--- src/rtl/jstk_poll_scheduler.sv ---
// Round-robin poller that shares one byte-level SPI master between two PmodJSTK2
// joysticks and publishes each device's X/Y/button fields atomically.
module jstk_poll_scheduler #(
  parameter int SS_SETUP_CYC = 1500,
  parameter int BYTE_GAP_CYC = 1000,
  parameter int POLL_GAP_CYC = 100000,
  parameter int TIMEOUT_CYC  = 4096
) (
  input  logic        i_clk,
  input  logic        i_rst,          // active low, synchronous
  input  logic [1:0]  i_dev_en,
  output logic        o_spi_start,
  output logic [7:0]  o_spi_tx_byte,
  input  logic        i_spi_done,
  input  logic [7:0]  i_spi_rx_byte,
  output logic [1:0]  o_ss,
  output logic [10:0] o_dev0_x,
  output logic [10:0] o_dev0_y,
  output logic [10:0] o_dev1_x,
  output logic [10:0] o_dev1_y,
  output logic [1:0]  o_dev0_btn,
  output logic [1:0]  o_dev1_btn,
  output logic [1:0]  o_upd,
  output logic [1:0]  o_err
);

  localparam int MAX_AB  = (SS_SETUP_CYC > BYTE_GAP_CYC) ? SS_SETUP_CYC : BYTE_GAP_CYC;
  localparam int MAX_CD  = (POLL_GAP_CYC > TIMEOUT_CYC) ? POLL_GAP_CYC : TIMEOUT_CYC;
  localparam int MAX_ALL = (MAX_AB > MAX_CD) ? MAX_AB : MAX_CD;
  localparam int CNT_W   = $clog2(MAX_ALL + 1);

  localparam logic [CNT_W-1:0] SETUP_LAST = CNT_W'(SS_SETUP_CYC - 1);
  localparam logic [CNT_W-1:0] BGAP_LAST  = CNT_W'(BYTE_GAP_CYC - 1);
  localparam logic [CNT_W-1:0] POLL_LAST  = CNT_W'(POLL_GAP_CYC - 1);
  localparam logic [CNT_W-1:0] TOUT_LAST  = CNT_W'(TIMEOUT_CYC - 1);

  typedef enum logic [2:0] {
    S_GAP, S_SETUP, S_START, S_WAIT, S_BGAP, S_RELEASE, S_COMMIT
  } state_t;

  state_t            r_state;
  logic [CNT_W-1:0]  r_cnt;
  logic              r_cur_dev;
  logic              r_ok;
  logic [2:0]        r_idx;
  logic [4:0][7:0]   r_shadow;
  logic              r_spi_start;
  logic [1:0]        r_ss;
  logic [1:0][10:0]  r_x;
  logic [1:0][10:0]  r_y;
  logic [1:0][1:0]   r_btn;
  logic [1:0]        r_upd;
  logic [1:0]        r_err;

  logic              w_any_en;
  logic              w_next_dev;
  logic [10:0]       w_x;
  logic [10:0]       w_y;
  logic [1:0]        w_btn;

  // Prefer the other device; fall back to the current one if it is the only one enabled.
  assign w_any_en   = |i_dev_en;
  assign w_next_dev = i_dev_en[~r_cur_dev] ? ~r_cur_dev : r_cur_dev;

  assign w_x   = {1'b0, r_shadow[1][1:0], r_shadow[0]};
  assign w_y   = {1'b0, r_shadow[3][1:0], r_shadow[2]};
  assign w_btn = r_shadow[4][1:0];

  always_ff @(posedge i_clk) begin
    if (!i_rst) begin
      r_state     <= S_GAP;
      r_cnt       <= '0;
      r_cur_dev   <= 1'b0;
      r_ok        <= 1'b0;
      r_idx       <= '0;
      r_shadow    <= '0;
      r_spi_start <= 1'b0;
      r_ss        <= 2'b11;
      r_x         <= '0;
      r_y         <= '0;
      r_btn       <= '0;
      r_upd       <= '0;
      r_err       <= '0;
    end else begin
      r_spi_start <= 1'b0;
      r_upd       <= '0;
      r_err       <= '0;
      case (r_state)
        S_GAP: begin
          if (r_cnt != POLL_LAST) begin
            r_cnt <= r_cnt + 1'b1;
          end else if (w_any_en) begin
            r_cur_dev <= w_next_dev;
            r_ss      <= w_next_dev ? 2'b01 : 2'b10;
            r_cnt     <= '0;
            r_state   <= S_SETUP;
          end
        end
        S_SETUP: begin
          if (r_cnt == SETUP_LAST) begin
            r_cnt       <= '0;
            r_idx       <= '0;
            r_spi_start <= 1'b1;
            r_state     <= S_START;
          end else begin
            r_cnt <= r_cnt + 1'b1;
          end
        end
        S_START: begin
          r_cnt   <= '0;
          r_state <= S_WAIT;
        end
        S_WAIT: begin
          // A done arriving on the last timeout cycle still counts as success.
          if (i_spi_done) begin
            r_shadow[r_idx] <= i_spi_rx_byte;
            r_cnt           <= '0;
            if (r_idx == 3'd4) begin
              r_ok    <= 1'b1;
              r_ss    <= 2'b11;
              r_state <= S_RELEASE;
            end else begin
              r_idx   <= r_idx + 1'b1;
              r_state <= S_BGAP;
            end
          end else if (r_cnt == TOUT_LAST) begin
            r_ok              <= 1'b0;
            r_ss              <= 2'b11;
            r_err[r_cur_dev]  <= 1'b1;
            r_cnt             <= '0;
            r_state           <= S_RELEASE;
          end else begin
            r_cnt <= r_cnt + 1'b1;
          end
        end
        S_BGAP: begin
          if (r_cnt == BGAP_LAST) begin
            r_cnt       <= '0;
            r_spi_start <= 1'b1;
            r_state     <= S_START;
          end else begin
            r_cnt <= r_cnt + 1'b1;
          end
        end
        S_RELEASE: begin
          r_cnt <= '0;
          if (r_ok) begin
            r_x[r_cur_dev]   <= w_x;
            r_y[r_cur_dev]   <= w_y;
            r_btn[r_cur_dev] <= w_btn;
            r_upd[r_cur_dev] <= 1'b1;
            r_state          <= S_COMMIT;
          end else begin
            r_state <= S_GAP;
          end
        end
        S_COMMIT: begin
          r_cnt   <= '0;
          r_state <= S_GAP;
        end
        default: begin
          r_cnt   <= '0;
          r_ss    <= 2'b11;
          r_state <= S_GAP;
        end
      endcase
    end
  end

  // Selects deassert as soon as reset is applied, without waiting for the clock.
  assign o_ss          = i_rst ? r_ss : 2'b11;
  assign o_spi_start   = r_spi_start;
  assign o_spi_tx_byte = 8'h00;
  assign o_dev0_x      = r_x[0];
  assign o_dev0_y      = r_y[0];
  assign o_dev1_x      = r_x[1];
  assign o_dev1_y      = r_y[1];
  assign o_dev0_btn    = r_btn[0];
  assign o_dev1_btn    = r_btn[1];
  assign o_upd         = r_upd;
  assign o_err         = r_err;

endmodule

--- config.mk ---
export PLATFORM = ihp-sg13g2
export DESIGN_NAME = jstk_poll_scheduler
export DESIGN_NICKNAME = d
export VERILOG_FILES = /design/src/rtl/jstk_poll_scheduler.sv
export SDC_FILE = /design/constraint.sdc
export NUM_CORES = 1
export LEC_CHECK = 0
export ABC_AREA = 0
export BUFFER_PORTS_ARGS = -buffer_cell sg13g2_buf_2
export CAP_MARGIN = 20
export CORE_MARGIN = 20
export CORE_UTILIZATION = 35
export CTS_CLUSTER_DIAMETER = 100
export CTS_CLUSTER_SIZE = 8
export DETAILED_ROUTE_END_ITERATION = 8
export GPL_ROUTABILITY_DRIVEN = 0
export SLEW_MARGIN = 20
export SYNTH_ARGS = -nofsm -noshare
export SYNTH_HDL_FRONTEND = slang
export SYNTH_SLANG_ARGS = --single-unit
--- constraint.sdc ---
create_clock -name i_clk -period 1.2 [get_ports i_clk]
set_input_delay 0.06 -clock i_clk [delete_from_list [all_inputs] [get_ports i_clk]]
set_output_delay 0.06 -clock i_clk [all_outputs]
set_load 0.02 [all_outputs]
Word level (Yosys, flattened, before mapping)
Index checks and enable logic that the tools add are counted.

word-level totals
  memories = 0
  memory bits (read-only) = 0
  latch bits = 0
  memory bits (writable) = 0
  flip-flop bits (word level) = 120
  output and inout bits = 63

operators by class
  reductions and logical operators = 16
  magnitude comparators = 5
  shift-type cells = 0
  add/subtract/negate cells = 2
  mux-type cells = 49
  bitwise logic cells = 6
  equality and inequality tests = 21
  div/mod/pow operators = 0
  multipliers = 0

operators with widths
  kind                                              number
  two-way mux 17 bit                                6
  one-hot mux 17 bit (4 select lines)               1
  bitwise mux 22 bit                                2
  bitwise mux 40 bit                                1
  two-way mux 3 bit                                 10
  demux 8 bit (select 3 bit)                        1
  one-hot mux 3 bit (6 select lines)                1
  adder 17 x 1 -> 17 bit (second input constant)    1
  == test 17 x 10 -> 1 bit (second input constant)  1
  == test 17 x 11 -> 1 bit (second input constant)  1
  == test 17 x 12 -> 1 bit (second input constant)  1
  inequality test 17 bit (second input constant)    1
  two-way mux 2 bit                                 8
  == test 3 bit (second input constant)             4
  inequality test 2 bit (second input constant)     6
  demux 11 bit (select 1 bit)                       1
  two-way mux 11 bit                                1
  two-way mux 1 bit                                 10
  AND reduction 5 bit                               2
  inequality test 3 bit (second input constant)     3
  AND reduction 3 bit                               3
  two-way mux 8 bit                                 1
  == test 3 x 2 -> 1 bit (second input constant)    2
  NOT 1 bit                                         6
  other kinds (21)                                  25

Depth between registers and ports, before layout
Gate-level depths: netlist of run 1.

  depth after elaboration = 8
  depth in mapped cells = 9

Worst setup path before layout of run 1
OpenSTA, ideal clock, no wires.

  kind = register to register
  start point = register r_cnt[2]
  end point = register r_cnt[16]
  stages on the path, launching flop included = 8
  path slack = -0.142 ns
  setup time = 0.116 ns
  path buffers = 1
  arrival = 1.225 ns
  data required time = 1.084 ns
  path through = dfrbpq_1 nand4_1 nor4_2 and3_1 buf_2 and3_1 xor2_1 and2_1

on the way
  longest elaborated chain between the ends = 4
  elaborated cells on any way between the ends = 12
  classes of those cells = add/sub: 1; eq/ne: 5; mux: 6

ends and longest elaborated chain
  item                                                                RTL line  text
  from (decl)                                                         42        logic [CNT_W-1:0] r_cnt;
  from (signal assigned)                                              91        r_cnt <= r_cnt + 1'b1;
  from (signal assigned)                                              106       r_cnt <= r_cnt + 1'b1;
  from (signal assigned)                                              133       r_cnt <= r_cnt + 1'b1;
  adder 17 x 1 -> 17 bit or == test 17 x 12 -> 1 bit (tied branches)  --
  two-way mux 17 bit                                                  126       end else if (r_cnt == TOUT_LAST) begin
  two-way mux 17 bit                                                  115       if (i_spi_done) begin
  one-hot mux 17 bit (4 select lines)                                 88        case (r_state)

Several ways; a longest one is shown, not always the timed one.
A chain may end at the register's enable or synchronous reset.

Worst setup path after layout of run 1
  start point = register r_cnt[12]
  end point = register r_state[1]

on the way
  longest elaborated chain between the ends = 3
  elaborated cells on any way between the ends = 9
  classes of those cells = eq/ne: 8; reduce/logical: 1

ends and longest elaborated chain
  item                                                                             RTL line  text
  == test 17 x 12 -> 1 bit, or another cell as far along                           126
  inequality test 3 bit (no source line) or inequality test 2 bit (tied branches)  --
  AND reduction 5 bit (no source line) (*)                                         --
  to (signal assigned)                                                             124       r_state <= S_BGAP;
  to (signal assigned)                                                             131       r_state <= S_RELEASE;
  to (signal assigned)                                                             140       r_state <= S_START;
  to (decl)                                                                        41        state_t r_state;

Every way passes the cells marked *; elsewhere a longest branch is shown, timed or not.

==> results.env, run 1 <==
OUTCOME='finished, violations left'
FAILED_CHECKS='fanout limit, setup timing'
POWERDENSITY_nW_PER_UM2=704
YOSYS.AREA.TOP_TYPE='dfrbpq_1'
GRT_START_MAX_NET_PINS=17
HOLD_PATH_END='r_idx[0]$_SDFFE_PN0P_'
CTS_TREE='built'
HOLD_PATH.CLASS='in2reg'
INITIALDRTVIOLATIONCOUNT=180
CTS_SINKS=98
MAX_SLEW_VIOLATION_COUNT=0
H-TREE-DEPTH=4
IO_BUFFERS=63
SYNTHESIS.AREA_SQ_UM=8720
RRSETUPSLACK_NS=-0.13
CTS.PATH.MAX_BUFFERS=2
NUM_IO_PINS=76
FP.DIEAREA_SQ_UM=39100
START_UTIL_PCT=35.7
FINAL_WORST_PATH_PERIOD_SHARE_PCT=111
PLACEABLE_CORE_REGION_SQ_UM=24400
HOLD_SLACK_NS=0.131
CRITICALPATHCATEGORY='reg2reg'
CTS-BUFFERS-INSERTED=17
DRT_DRC_VIOLATIONS_LEFT=0
ACHIEVABLE-FREQUENCY_MHz=750
TIGHTESTPINTRANSITION_NS=0.227
POSTLAYOUTCOREUTIL_PCT=48.7
SYNTH_TOP_AREA_SHARE_PCT=55.0
GRT_FIRST_PASS_WIRELENGTH_UM=28000
SETUP_VIOLATIONS=22
SYNTHTOPCELLSBYAREA='dfrbpq_1, mux2_1, a21oi_1'
LAYOUT_SETUP_WS_NS=-0.134
MAX-SLEW-MARGIN-REL_PCT=90.9
SYNTH_SEQ_CELLS=98
POST-PLACE-WS_NS=-0.0748
PERIOD_NEEDED_NS=1.33
GLOBAL_ROUTE.USAGE.TOTAL_PCT=6.24
FIN_SETUP_TNS_NS=-1.51
FINAL_NETS=782
OVERFLOW=0
WORST_HOLD_LAUNCH='i_spi_done'
CLKTRANSATPATHREGS_NS=0.03
AREA_GROWTH_SYN_TO_LAYOUT_PCT=36.2
CRITICAL_PATH.STARTPOINT_TYPE='flip-flop'
YOSYS_WARNINGS=1
PLACEDCELLCOUNT=721
MAX_CAPACITANCE_VIOLATION_COUNT=0
ROUTE.VIAS.TOTAL=4106
CRITPATHARRIVALTIME_NS=1.50
CLOCKROOTBUFFER='buf_8'
SYN_AREA_PER_CELL_SQ_UM=17.1
REQUIRED_NS=1.36
P_LEAK_nW=850
CRIT-REG2REG-LAUNCH='r_cnt[12]$_SDFFE_PN0P_'
YOSYS.CELL_TYPES.COUNT=31
FILLCELLCOUNT=1420
SYNTH.YOSYS.SEQ_AREA_SHARE_PCT=55.0
POST-DP-HPWL_UM=13900
DRIVE_GT1_SHARE_PCT=21.9
STD_CELL_ROWS=41
WORST_SKEW_PAIR.LATE_LATENCY_NS=0.30
REPORT.FINAL.HOLD_VIOL_COUNT=0
CRIT_FANOUT=4
N_ANTENNA_CELL=0
DETAIL_ROUTE.WL_PER_CELL_UM=23.2
ANT_NETS=0
CRITPATHCAPTURETYPE='flip-flop'
YOSYS.CELL_COUNT.TOP_TYPE='dfrbpq_1'
NUMBER_OF_GLOBAL_ROUTE_VIAS_BEFORE_REPAIR=4218
SYN_INST_COUNT=510
HOLD-PATH-CELL-COUNT=4
NETLIST_TOP_CELLS_COUNT='dfrbpq_1, nand2_1, a21oi_1, buf_1'
POST_LAYOUT_NONFILLER_INSTANCES=782
R2R_END='r_state[1]$_SDFFE_PN0P_'
FANOUT_VIOLATIONS=1
DETAILEDROUTE.FIRSTPASSITERATIONCOUNT=4
DIE_WIDTH_UM=198
VIA_PER_INST=5.25
TIMING.CLOCK.SKEW_NS=0.00983
REG2REG_DEPTH=8
POST_SYNTH_TOP_FLOP='dfrbpq_1'
N_TAP_CELL=0
WL_UM=18100
DIE_Y_UM=198
GRT_SETUP_UNREPAIRED='true'
ANTENNA_FOUND_INITIAL=0
POWER.IR.VDD_WORST_V=0.0395
-- cell usage in the layout, fill, tap and decap left out, types with 3 or more instances in the layout --
cell type	synthesis	layout
buf_4	0	5
nand3_1	9	9
nand2_1	60	51
a21oi_1	59	51
tiehi	1	98
a21o_1	5	5
dfrbpq_1	98	84
xnor2_1	8	8
nor2_1	29	24
and3_1	3	3
dfrbpq_2	0	14
nand2b_1	24	24
dlygate4sd3_1	0	11
xor2_1	4	4
nor3_2	0	7
nor3_1	12	5
mux2_1	30	30
tielo	1	12
nand2_2	1	10
buf_8	0	5
nand4_1	6	6
nor2b_2	0	4
buf_16	0	16
buf_1	43	72
or2_1	4	3
inv_1	8	22
a21oi_2	0	8
and2_1	38	37
nor2_2	0	5
nor2b_1	9	5
o21ai_1	38	38
nor4_2	1	4
buf_2	4	88
-- worst max-delay path by stage --
stage | startpoint | end | slack (ns) | cells past startpoint
2_1_floorplan | r_cnt[0]$_SDFFE_PN0P_ | r_cnt[16]$_SDFFE_PN0P_ | -0.05 | 7
3_3_place_gp | r_cnt[9]$_SDFFE_PN0P_ | r_cnt[1]$_SDFFE_PN0P_ | -0.06 | 7
3_5_place_dp | r_cnt[9]$_SDFFE_PN0P_ | r_cnt[1]$_SDFFE_PN0P_ | -0.07 | 7
4_1_cts | r_cnt[0]$_SDFFE_PN0P_ | r_cnt[16]$_SDFFE_PN0P_ | -0.03 | 8
5_1_grt | r_cnt[12]$_SDFFE_PN0P_ | r_cnt[15]$_SDFFE_PN0P_ | -0.19 | 8
6_report | r_cnt[12]$_SDFFE_PN0P_ | r_state[1]$_SDFFE_PN0P_ | -0.13 | 8
-- power by group --
group	switching, mW	internal [mW]
combinational	0.452	0.300
clock	1.01	2.04
sequential	0.0465	4.51
-- stage by stage --
stage          total power [mW]  instance area [sq um]
6_report                   8.36                  11900
5_1_grt                    8.63                  11900
4_1_cts                    8.35                  11600
3_5_place_dp               5.23                  10400
3_3_place_gp               5.23                  10400
2_1_floorplan              5.02                   9520
-- repair_timing --
item | 4_1_cts | 5_1_grt
hold buffers | 11 | 0
setup endpoints to repair | 38 | 95
pin swaps | 12 | 21
endpoints found under the hold margin | 17 | 0
resized for setup | 19 | 60
setup buffers | 9 | 9
-- cell families (layout without fill, tap and decap cells) --
logic type	count (synthesis)	count (layout)	synth area share, %
AO/OA/AOI/OAI	104	104	11.2
XOR/XNOR	12	12	2.00
buffers and inverters	55	219	4.49
flip-flops	98	98	55.0
multiplexers	31	31	6.47
other	2	110	0.166
AND/OR/NAND/NOR	208	208	20.7
-- flip-flops by register name (all words and copies together) (netlist names), 3 cells and up --
| register | cells |
|---|---|
| r_idx | 3 |
| o_dev0_x | 10 |
| o_dev1_y | 10 |
| r_shadow | 22 |
| r_cnt | 17 |
| o_dev0_y | 10 |
| r_state | 3 |
| o_dev1_x | 10 |
-- metal layers --
layer | up-vias | global-route usage [%] | wire length [um] | share of wire, %
Metal1 | 2212 | - | - | -
Metal3 | 83 | 9.36 | 7620 | 42
Metal4 | 0 | 0 | 454 | 2.5
Metal5 | - | 0 | 0 | 0
Metal2 | 1811 | 16.4 | 10100 | 55
-- worst max-delay path, cell delays in order (launching register included) --
cell and delay (ns):
dfrbpq_1 0.19, or3_1 0.19, nor4_2 0.14, buf_2 0.12, buf_1 0.08, nand3_1 0.09
a221oi_1 0.21, o21ai_1 0.10, a21oi_1 0.08
-- layout make-up --
type / count / area (sq um) / share of cell area, %
flip-flops and latches: 98 / 4830 / 40.6
repair buffers: 179 / 1660 / 14.0
tie cells: 110 / 798 / 6.72
clock buffers: 18 / 757 / 6.37
multi-input cells: 355 / 3710 / 31.3
clock inverters: 14 / 76.2 / 0.642
inverters: 8 / 43.5 / 0.367
Note: power is estimated with default switching activity, not from simulation.
==> run 2: changes to the inputs <==
--- a/config.mk
+++ b/config.mk
@@ -8,7 +8,6 @@
 export ABC_AREA = 0
 export BUFFER_PORTS_ARGS = -buffer_cell sg13g2_buf_2
 export CAP_MARGIN = 20
-export CORE_MARGIN = 20
 export CORE_UTILIZATION = 35
 export CTS_CLUSTER_DIAMETER = 100
 export CTS_CLUSTER_SIZE = 8
==> constraint.sdc (replaced) <==
create_clock -name i_clk -period 1.3 [get_ports i_clk]
set_input_delay 0.065 -clock i_clk [delete_from_list [all_inputs] [get_ports i_clk]]
set_output_delay 0.065 -clock i_clk [all_outputs]
set_load 0.02 [all_outputs]
==> results.env, run 2 (synthesized netlist as in run 1, its figures left out) <==
CLKTRANSATPATHREGS_NS=0.03
NUM_IO_PINS=76
CTS_TREE='built'
POSTLAYOUTCOREUTIL_PCT=46.4
OUTCOME='finished, violations left'
GRT_START_MAX_NET_PINS=17
MAX_CAPACITANCE_VIOLATION_COUNT=0
PWR-SHARE-CLK_PCT=36.8
LARGEST_REGISTER_FF_COUNT=22
ANTENNA_FOUND_INITIAL=0
CRIT-REG2REG-LAUNCH='r_cnt[9]$_SDFFE_PN0P_'
MAX-SLEW-MARGIN-REL_PCT=85.0
POWER.SWITCHING_FRACTION_PCT=17.5
CLOCKROOTBUFFER='buf_8'
GRT_FIRST_PASS_WIRELENGTH_UM=26800
N_TAP_CELL=0
POST-DP-HPWL_UM=13300
CTS.PATH.MAX_BUFFERS=2
TIMING.CLOCK.SKEW_NS=0.0169
CTS_SINKS=98
FINAL_NETS=741
STD_CELL_ROWS=41
INITIALDRTVIOLATIONCOUNT=206
REG2REG_DEPTH=7
P_INT_mW=6.26
TIGHTESTPINTRANSITION_NS=0.377
POWERDENSITY_nW_PER_UM2=669
SEQ_POWER_SHARE_PCT=55.5
HOLD_PATH_END='o_dev1_x[5]$_SDFFE_PN0P_'
H-TREE-DEPTH=4
R2R_END='r_cnt[15]$_SDFFE_PN0P_'
DRIVE_GT1_SHARE_PCT=15.5
FP.DIEAREA_SQ_UM=37200
DIE_WIDTH_UM=193
LARGEST_REGISTERS='r_shadow: 22 flops, r_cnt: 17 flops'
START_UTIL_PCT=35.7
CTS-BUFFERS-INSERTED=17
FANOUT_VIOLATIONS=1
POWER_SWITCHING_mW=1.33
CRITPATHARRIVALTIME_NS=1.45
WL_UM=17100
OVERFLOW=0
REGISTERS.TOP_BY_FF_COUNT='r_shadow'
ROUTE.VIAS.TOTAL=3956
CP-STARTPOINT='r_cnt[9]$_SDFFE_PN0P_'
POST-PLACE-WS_NS=-0.0210
IO_BUFFERS=63
AREA_GROWTH_SYN_TO_LAYOUT_PCT=29.9
POWER.IR.VDD_WORST_V=0.0107
CRITPATHCAPTURETYPE='flip-flop'
MAX_SLEW_VIOLATION_COUNT=0
REQUIRED_NS=1.48
RRSETUPSLACK_NS=0.02
P_COMB_SHARE_PCT=7.7
WORST_HOLD_LAUNCH='i_rst'
CRITICALPATHCATEGORY='reg2reg'
DETAILEDROUTE.FIRSTPASSITERATIONCOUNT=4
CRITICAL_PATH.STARTPOINT_TYPE='flip-flop'
PERIOD_NEEDED_NS=1.28
DIE_Y_UM=193
FAILED_CHECKS='fanout limit'
REPORT.FINAL.HOLD_VIOL_COUNT=0
ACHIEVABLE-FREQUENCY_MHz=783
P_LEAK_nW=877
FINAL_COMMON_CELL='tiehi'
GRT_SETUP_UNREPAIRED='true'
DRT_DRC_VIOLATIONS_LEFT=0
HOLD_PATH.CLASS='in2reg'
WORST_SKEW_PAIR.LATE_LATENCY_NS=0.31
CRIT_FANOUT=4
GLOBAL_ROUTE.USAGE.TOTAL_PCT=6.34
POWER.TOTAL_mW=7.59
PLACEABLE_CORE_REGION_SQ_UM=24400
NUMBER_OF_GLOBAL_ROUTE_VIAS_BEFORE_REPAIR=4186
FINAL_WORST_PATH_PERIOD_SHARE_PCT=98.2
N_ANTENNA_CELL=0
DETAIL_ROUTE.WL_PER_CELL_UM=23.1
MOSTFREQUENTLAYOUTCELLS='tiehi, dfrbpq_1, buf_2, nand2_1, a21oi_1'
SETUP_VIOLATIONS=0
LAYOUT_SETUP_WS_NS=0.0235
FILLCELLCOUNT=1445
HOLD-PATH-CELL-COUNT=3
VIA_PER_INST=5.35
ANT_NETS=0
## run 2: cell count changes in the layout (fill, tap and decap cells not counted), moves of 6 or more
cell,delta
a21oi_2,-8
nor3_1,+6
buf_2,-14
nand2_1,+8
a21oi_1,+8
nor3_2,-6
nand2_2,-8
buf_1,-22
## run 2: worst max-delay path by stage
stage	endpoint	slack (ns)	cells after the start
6_report	r_cnt[15]$_SDFFE_PN0P_	0.02	7
4_1_cts	r_cnt[16]$_SDFFE_PN0P_	0.007	7
3_3_place_gp	r_cnt[3]$_SDFFE_PN0P_	0.02	7
3_5_place_dp	r_cnt[3]$_SDFFE_PN0P_	-0.02	7
2_1_floorplan	r_cnt[16]$_SDFFE_PN0P_	0.005	7
5_1_grt	r_cnt[16]$_SDFFE_PN0P_	-0.08	6
## run 2: timing repair
item | 4_1_cts | 5_1_grt
setup buffers | 4 | 2
hold buffers | 10 | 0
endpoints found under the setup margin | 5 | 40
pin swaps | 3 | 12
endpoints found under the hold margin | 15 | 0
gates resized for setup | 4 | 20
## run 2: worst max-delay path, cell delays in order (launching register included)
cell and delay (ns):
dfrbpq_1 0.21, inv_1 0.07, nor4_1 0.20, buf_2 0.14
nand4_1 0.17, a21oi_1 0.14, a21oi_1 0.12, and2_1 0.10
## run 2: stage by stage
| step | instance area, sq um | instances | hold WS [ns] | setup TNS, ns |
|---|---|---|---|---|
| floorplan | 9510 | 618 | 0.171 | 0 |
| global placement | 10200 | 694 | 0.267 | 0 |
| detailed placement | 10200 | 694 | 0.267 | -0.0398 |
| CTS | 11300 | 739 | 0.0920 | 0 |
| global route | 11300 | 740 | 0.0935 | -0.673 |
| finish | 11300 | 740 | 0.0984 | 0 |
## run 2: area by class of cell
cell class | count | area (sq um) | share of cell area [%]
sequential | 98 | 4820 | 42.5
timing repair buffer | 138 | 1290 | 11.4
tie | 110 | 798 | 7.04
clock buffer | 17 | 749 | 6.61
inverter | 8 | 43.5 | 0.384
multi-input combinational | 355 | 3560 | 31.4
clock inverter | 14 | 76.2 | 0.672
## run 2: per-layer routing
| metal | vias up | track usage [%] | routed length [um] |
|---|---|---|---|
| Metal2 | 1739 | 16.1 | 9230 |
| Metal5 | - | 0 | 9 |
| Metal4 | 2 | 0.0959 | 426 |
| Metal1 | 2137 | - | - |
| Metal3 | 78 | 9.81 | 7430 |
## run 2: power by group through the flow
stage                     sequential [mW]  combinational (mW)  clock (mW)
final                                4.21               0.584        2.79
after global routing                 4.21               0.647        2.98
after CTS                            4.21               0.559        2.86
after detailed placement             4.24               0.537           0
after global placement               4.24               0.527           0
after floorplan                      4.22               0.412           0
==> run 3: changes to the inputs <==
--- a/config.mk
+++ b/config.mk
@@ -8,6 +8,7 @@
 export ABC_AREA = 0
 export BUFFER_PORTS_ARGS = -buffer_cell sg13g2_buf_2
 export CAP_MARGIN = 20
+export CORE_ASPECT_RATIO = 0.7
 export CORE_UTILIZATION = 35
 export CTS_CLUSTER_DIAMETER = 100
 export CTS_CLUSTER_SIZE = 8
==> results.env, run 3 (synthesized netlist as in run 1, its figures left out) <==
CLOCKROOTBUFFER='buf_8'
CRIT_FANOUT=5
FANOUT_VIOLATIONS=1
CRIT-REG2REG-LAUNCH='r_cnt[5]$_SDFFE_PN0P_'
WORST_SKEW_PAIR.LATE_LATENCY_NS=0.30
NUMBER_OF_GLOBAL_ROUTE_VIAS_BEFORE_REPAIR=4241
POWERDENSITY_nW_PER_UM2=670
MAX_CAPACITANCE_VIOLATION_COUNT=0
IO_BUFFERS=63
ACHIEVABLE-FREQUENCY_MHz=779
TIGHTESTPINTRANSITION_NS=0.417
FINAL_COMMON_CELL='tiehi'
CLKTRANSATPATHREGS_NS=0.03
VIA_PER_INST=5.40
METAL4WIRELENGTH_UM=322
INITIALDRTVIOLATIONCOUNT=182
DRT_DRC_VIOLATIONS_LEFT=0
HOLD-PATH-CELL-COUNT=4
CTS_TREE='built'
POWER.IR.VDD_WORST_V=0.00765
HOLD_PATH.CLASS='in2reg'
N_ANTENNA_CELL=0
CTS_SINKS=98
TOTAL_AREA_OF_MULTI_INPUT_COMBINATIONAL_CELLS_SQ_UM=3600
DIE_WIDTH_UM=224
DIE_Y_UM=167
WORST_HOLD_LAUNCH='i_dev_en[0]'
MAX-SLEW-MARGIN-REL_PCT=83.4
H-TREE-DEPTH=4
CTS.PATH.MAX_BUFFERS=2
REPORT.FINAL.HOLD_VIOL_COUNT=0
REG2REG_DEPTH=9
FINAL_NETS=759
FINAL_WORST_PATH_PERIOD_SHARE_PCT=98.8
HOLD_PATH_END='r_ss[0]$_SDFFE_PN1P_'
FILLCELLCOUNT=1393
WL_METAL3_UM=8600
DETAIL_ROUTE.WL_PER_CELL_UM=23.9
FAILED_CHECKS='fanout limit'
ANTENNA_FOUND_INITIAL=0
LARGEST_REGISTER_FF_COUNT=22
PERIOD_NEEDED_NS=1.28
POST-ROUTE-CELL-AREA_SQ_UM=11500
REGISTERS.TOP_BY_FF_COUNT='r_shadow'
CRITICALPATHCATEGORY='reg2reg'
STD_CELL_ROWS=34
CTS-BUFFERS-INSERTED=17
ROUTE.VIAS.TOTAL=4094
R2R_END='r_cnt[15]$_SDFFE_PN0P_'
TIMING.CLOCK.SKEW_NS=0.00304
ANT_NETS=0
RRSETUPSLACK_NS=0.02
GRT_FIRST_PASS_WIRELENGTH_UM=28400
DETAILEDROUTE.FIRSTPASSITERATIONCOUNT=4
AREA_GROWTH_SYN_TO_LAYOUT_PCT=31.4
NUM_IO_PINS=76
LARGEST_REGISTERS='r_shadow: 22 flops, r_cnt: 17 flops'
N_TAP_CELL=0
P_LEAK_nW=861
CRITPATHARRIVALTIME_NS=1.47
GRT_START_MAX_NET_PINS=17
GRT_SETUP_UNREPAIRED='true'
PLACEABLE_CORE_REGION_SQ_UM=24200
MAX_SLEW_VIOLATION_COUNT=0
REQUIRED_NS=1.48
PLACED_CELL_AREA_SQ_UM=10300
SETUP_VIOLATIONS=0
POST-DP-HPWL_UM=14000
DRIVE_GT1_SHARE_PCT=16.1
FIN_SETUP_TNS_NS=0
FP.DIEAREA_SQ_UM=37400
CRITPATHCAPTURETYPE='flip-flop'
OUTCOME='finished, violations left'
MOSTFREQUENTLAYOUTCELLS='tiehi, dfrbpq_1, buf_2, buf_1'
WL_UM=18100
WIRELENGTH_METAL2_UM=9140
GLOBAL_ROUTE.USAGE.TOTAL_PCT=6.56
CRITICAL_PATH.STARTPOINT_TYPE='flip-flop'
OVERFLOW=0
FF_LATCH_AREA_SQ_UM=4810
START_UTIL_PCT=36.1
-- run 3: cell count changes in the layout (fill, tap and decap cells not counted), moves of 3 or more --
cell      previous run  this run
dfrbpq_2             9         6
dfrbpq_1            89        92
nor3_2               1         5
nor3_1              11         7
buf_8                5         2
buf_2               74        78
buf_1               50        67
-- run 3: power breakdown --
group / total, mW / switching, mW / internal [mW]
registers: 4.20 / 0.0341 / 4.16
clock network: 2.82 / 0.947 / 1.87
logic: 0.666 / 0.414 / 0.252
-- run 3: area by class of cell --
type,count,area share [%]
sequential,98,42.0
multi-input combinational,355,31.4
timing repair buffer,156,12.0
tie,110,6.97
clock buffer,17,6.54
clock inverter,14,0.665
inverter,8,0.380
-- run 3: metrics by stage --
| step | hold slack, ns | cells | total power [mW] | setup WS (ns) | util, % |
|---|---|---|---|---|---|
| 6_report | 0.0396 | 758 | 7.68 | 0.0162 | 47.4 |
| 5_1_grt | 0.0308 | 758 | 7.91 | -0.0984 | 47.4 |
| 4_1_cts | 0.0289 | 750 | 7.66 | -0.00449 | 46.7 |
| 3_5_place_dp | 0.261 | 707 | 4.79 | -0.0496 | 42.5 |
| 3_3_place_gp | 0.255 | 707 | 4.79 | -0.0648 | 42.5 |
| 2_1_floorplan | 0.171 | 618 | 4.63 | 0.00477 | - |
-- run 3: worst max-delay path: stages (launching register included) --
cell and delay [ns]:
dfrbpq_1 0.18, nand4_1 0.13, buf_2 0.12, nor4_2 0.10
buf_2 0.14, and3_1 0.13, buf_2 0.09, nand2_2 0.06
xnor2_1 0.11, and2_1 0.11
-- run 3: worst max path at each step --
stage	startpoint	endpoint	slack (ns)	cells after the start
CTS	r_cnt[0]$_SDFFE_PN0P_	r_cnt[15]$_SDFFE_PN0P_	-0.004	9
finish	r_cnt[5]$_SDFFE_PN0P_	r_cnt[15]$_SDFFE_PN0P_	0.02	9
detailed placement	r_cnt[1]$_SDFFE_PN0P_	r_cnt[3]$_SDFFE_PN0P_	-0.05	7
global placement	r_cnt[1]$_SDFFE_PN0P_	r_cnt[3]$_SDFFE_PN0P_	-0.06	7
floorplan	r_cnt[2]$_SDFFE_PN0P_	r_cnt[16]$_SDFFE_PN0P_	0.005	7
global route	r_cnt[5]$_SDFFE_PN0P_	r_cnt[15]$_SDFFE_PN0P_	-0.1	9
-- run 3: repair_timing --
| action | CTS | global route |
|---|---|---|
| setup buffers | 3 | 9 |
| endpoints found under the hold margin | 14 | 0 |
| pin swaps | 5 | 12 |
| gates resized for setup | 4 | 25 |
| hold buffers | 9 | 0 |
| setup endpoints to repair | 9 | 43 |
-- run 3: metal layers --
metal / GRT usage [%] / share of wire, %
Metal5: 0 / 0.19
Metal4: 0 / 1.8
Metal3: 11.2 / 48
Metal2: 15.4 / 50
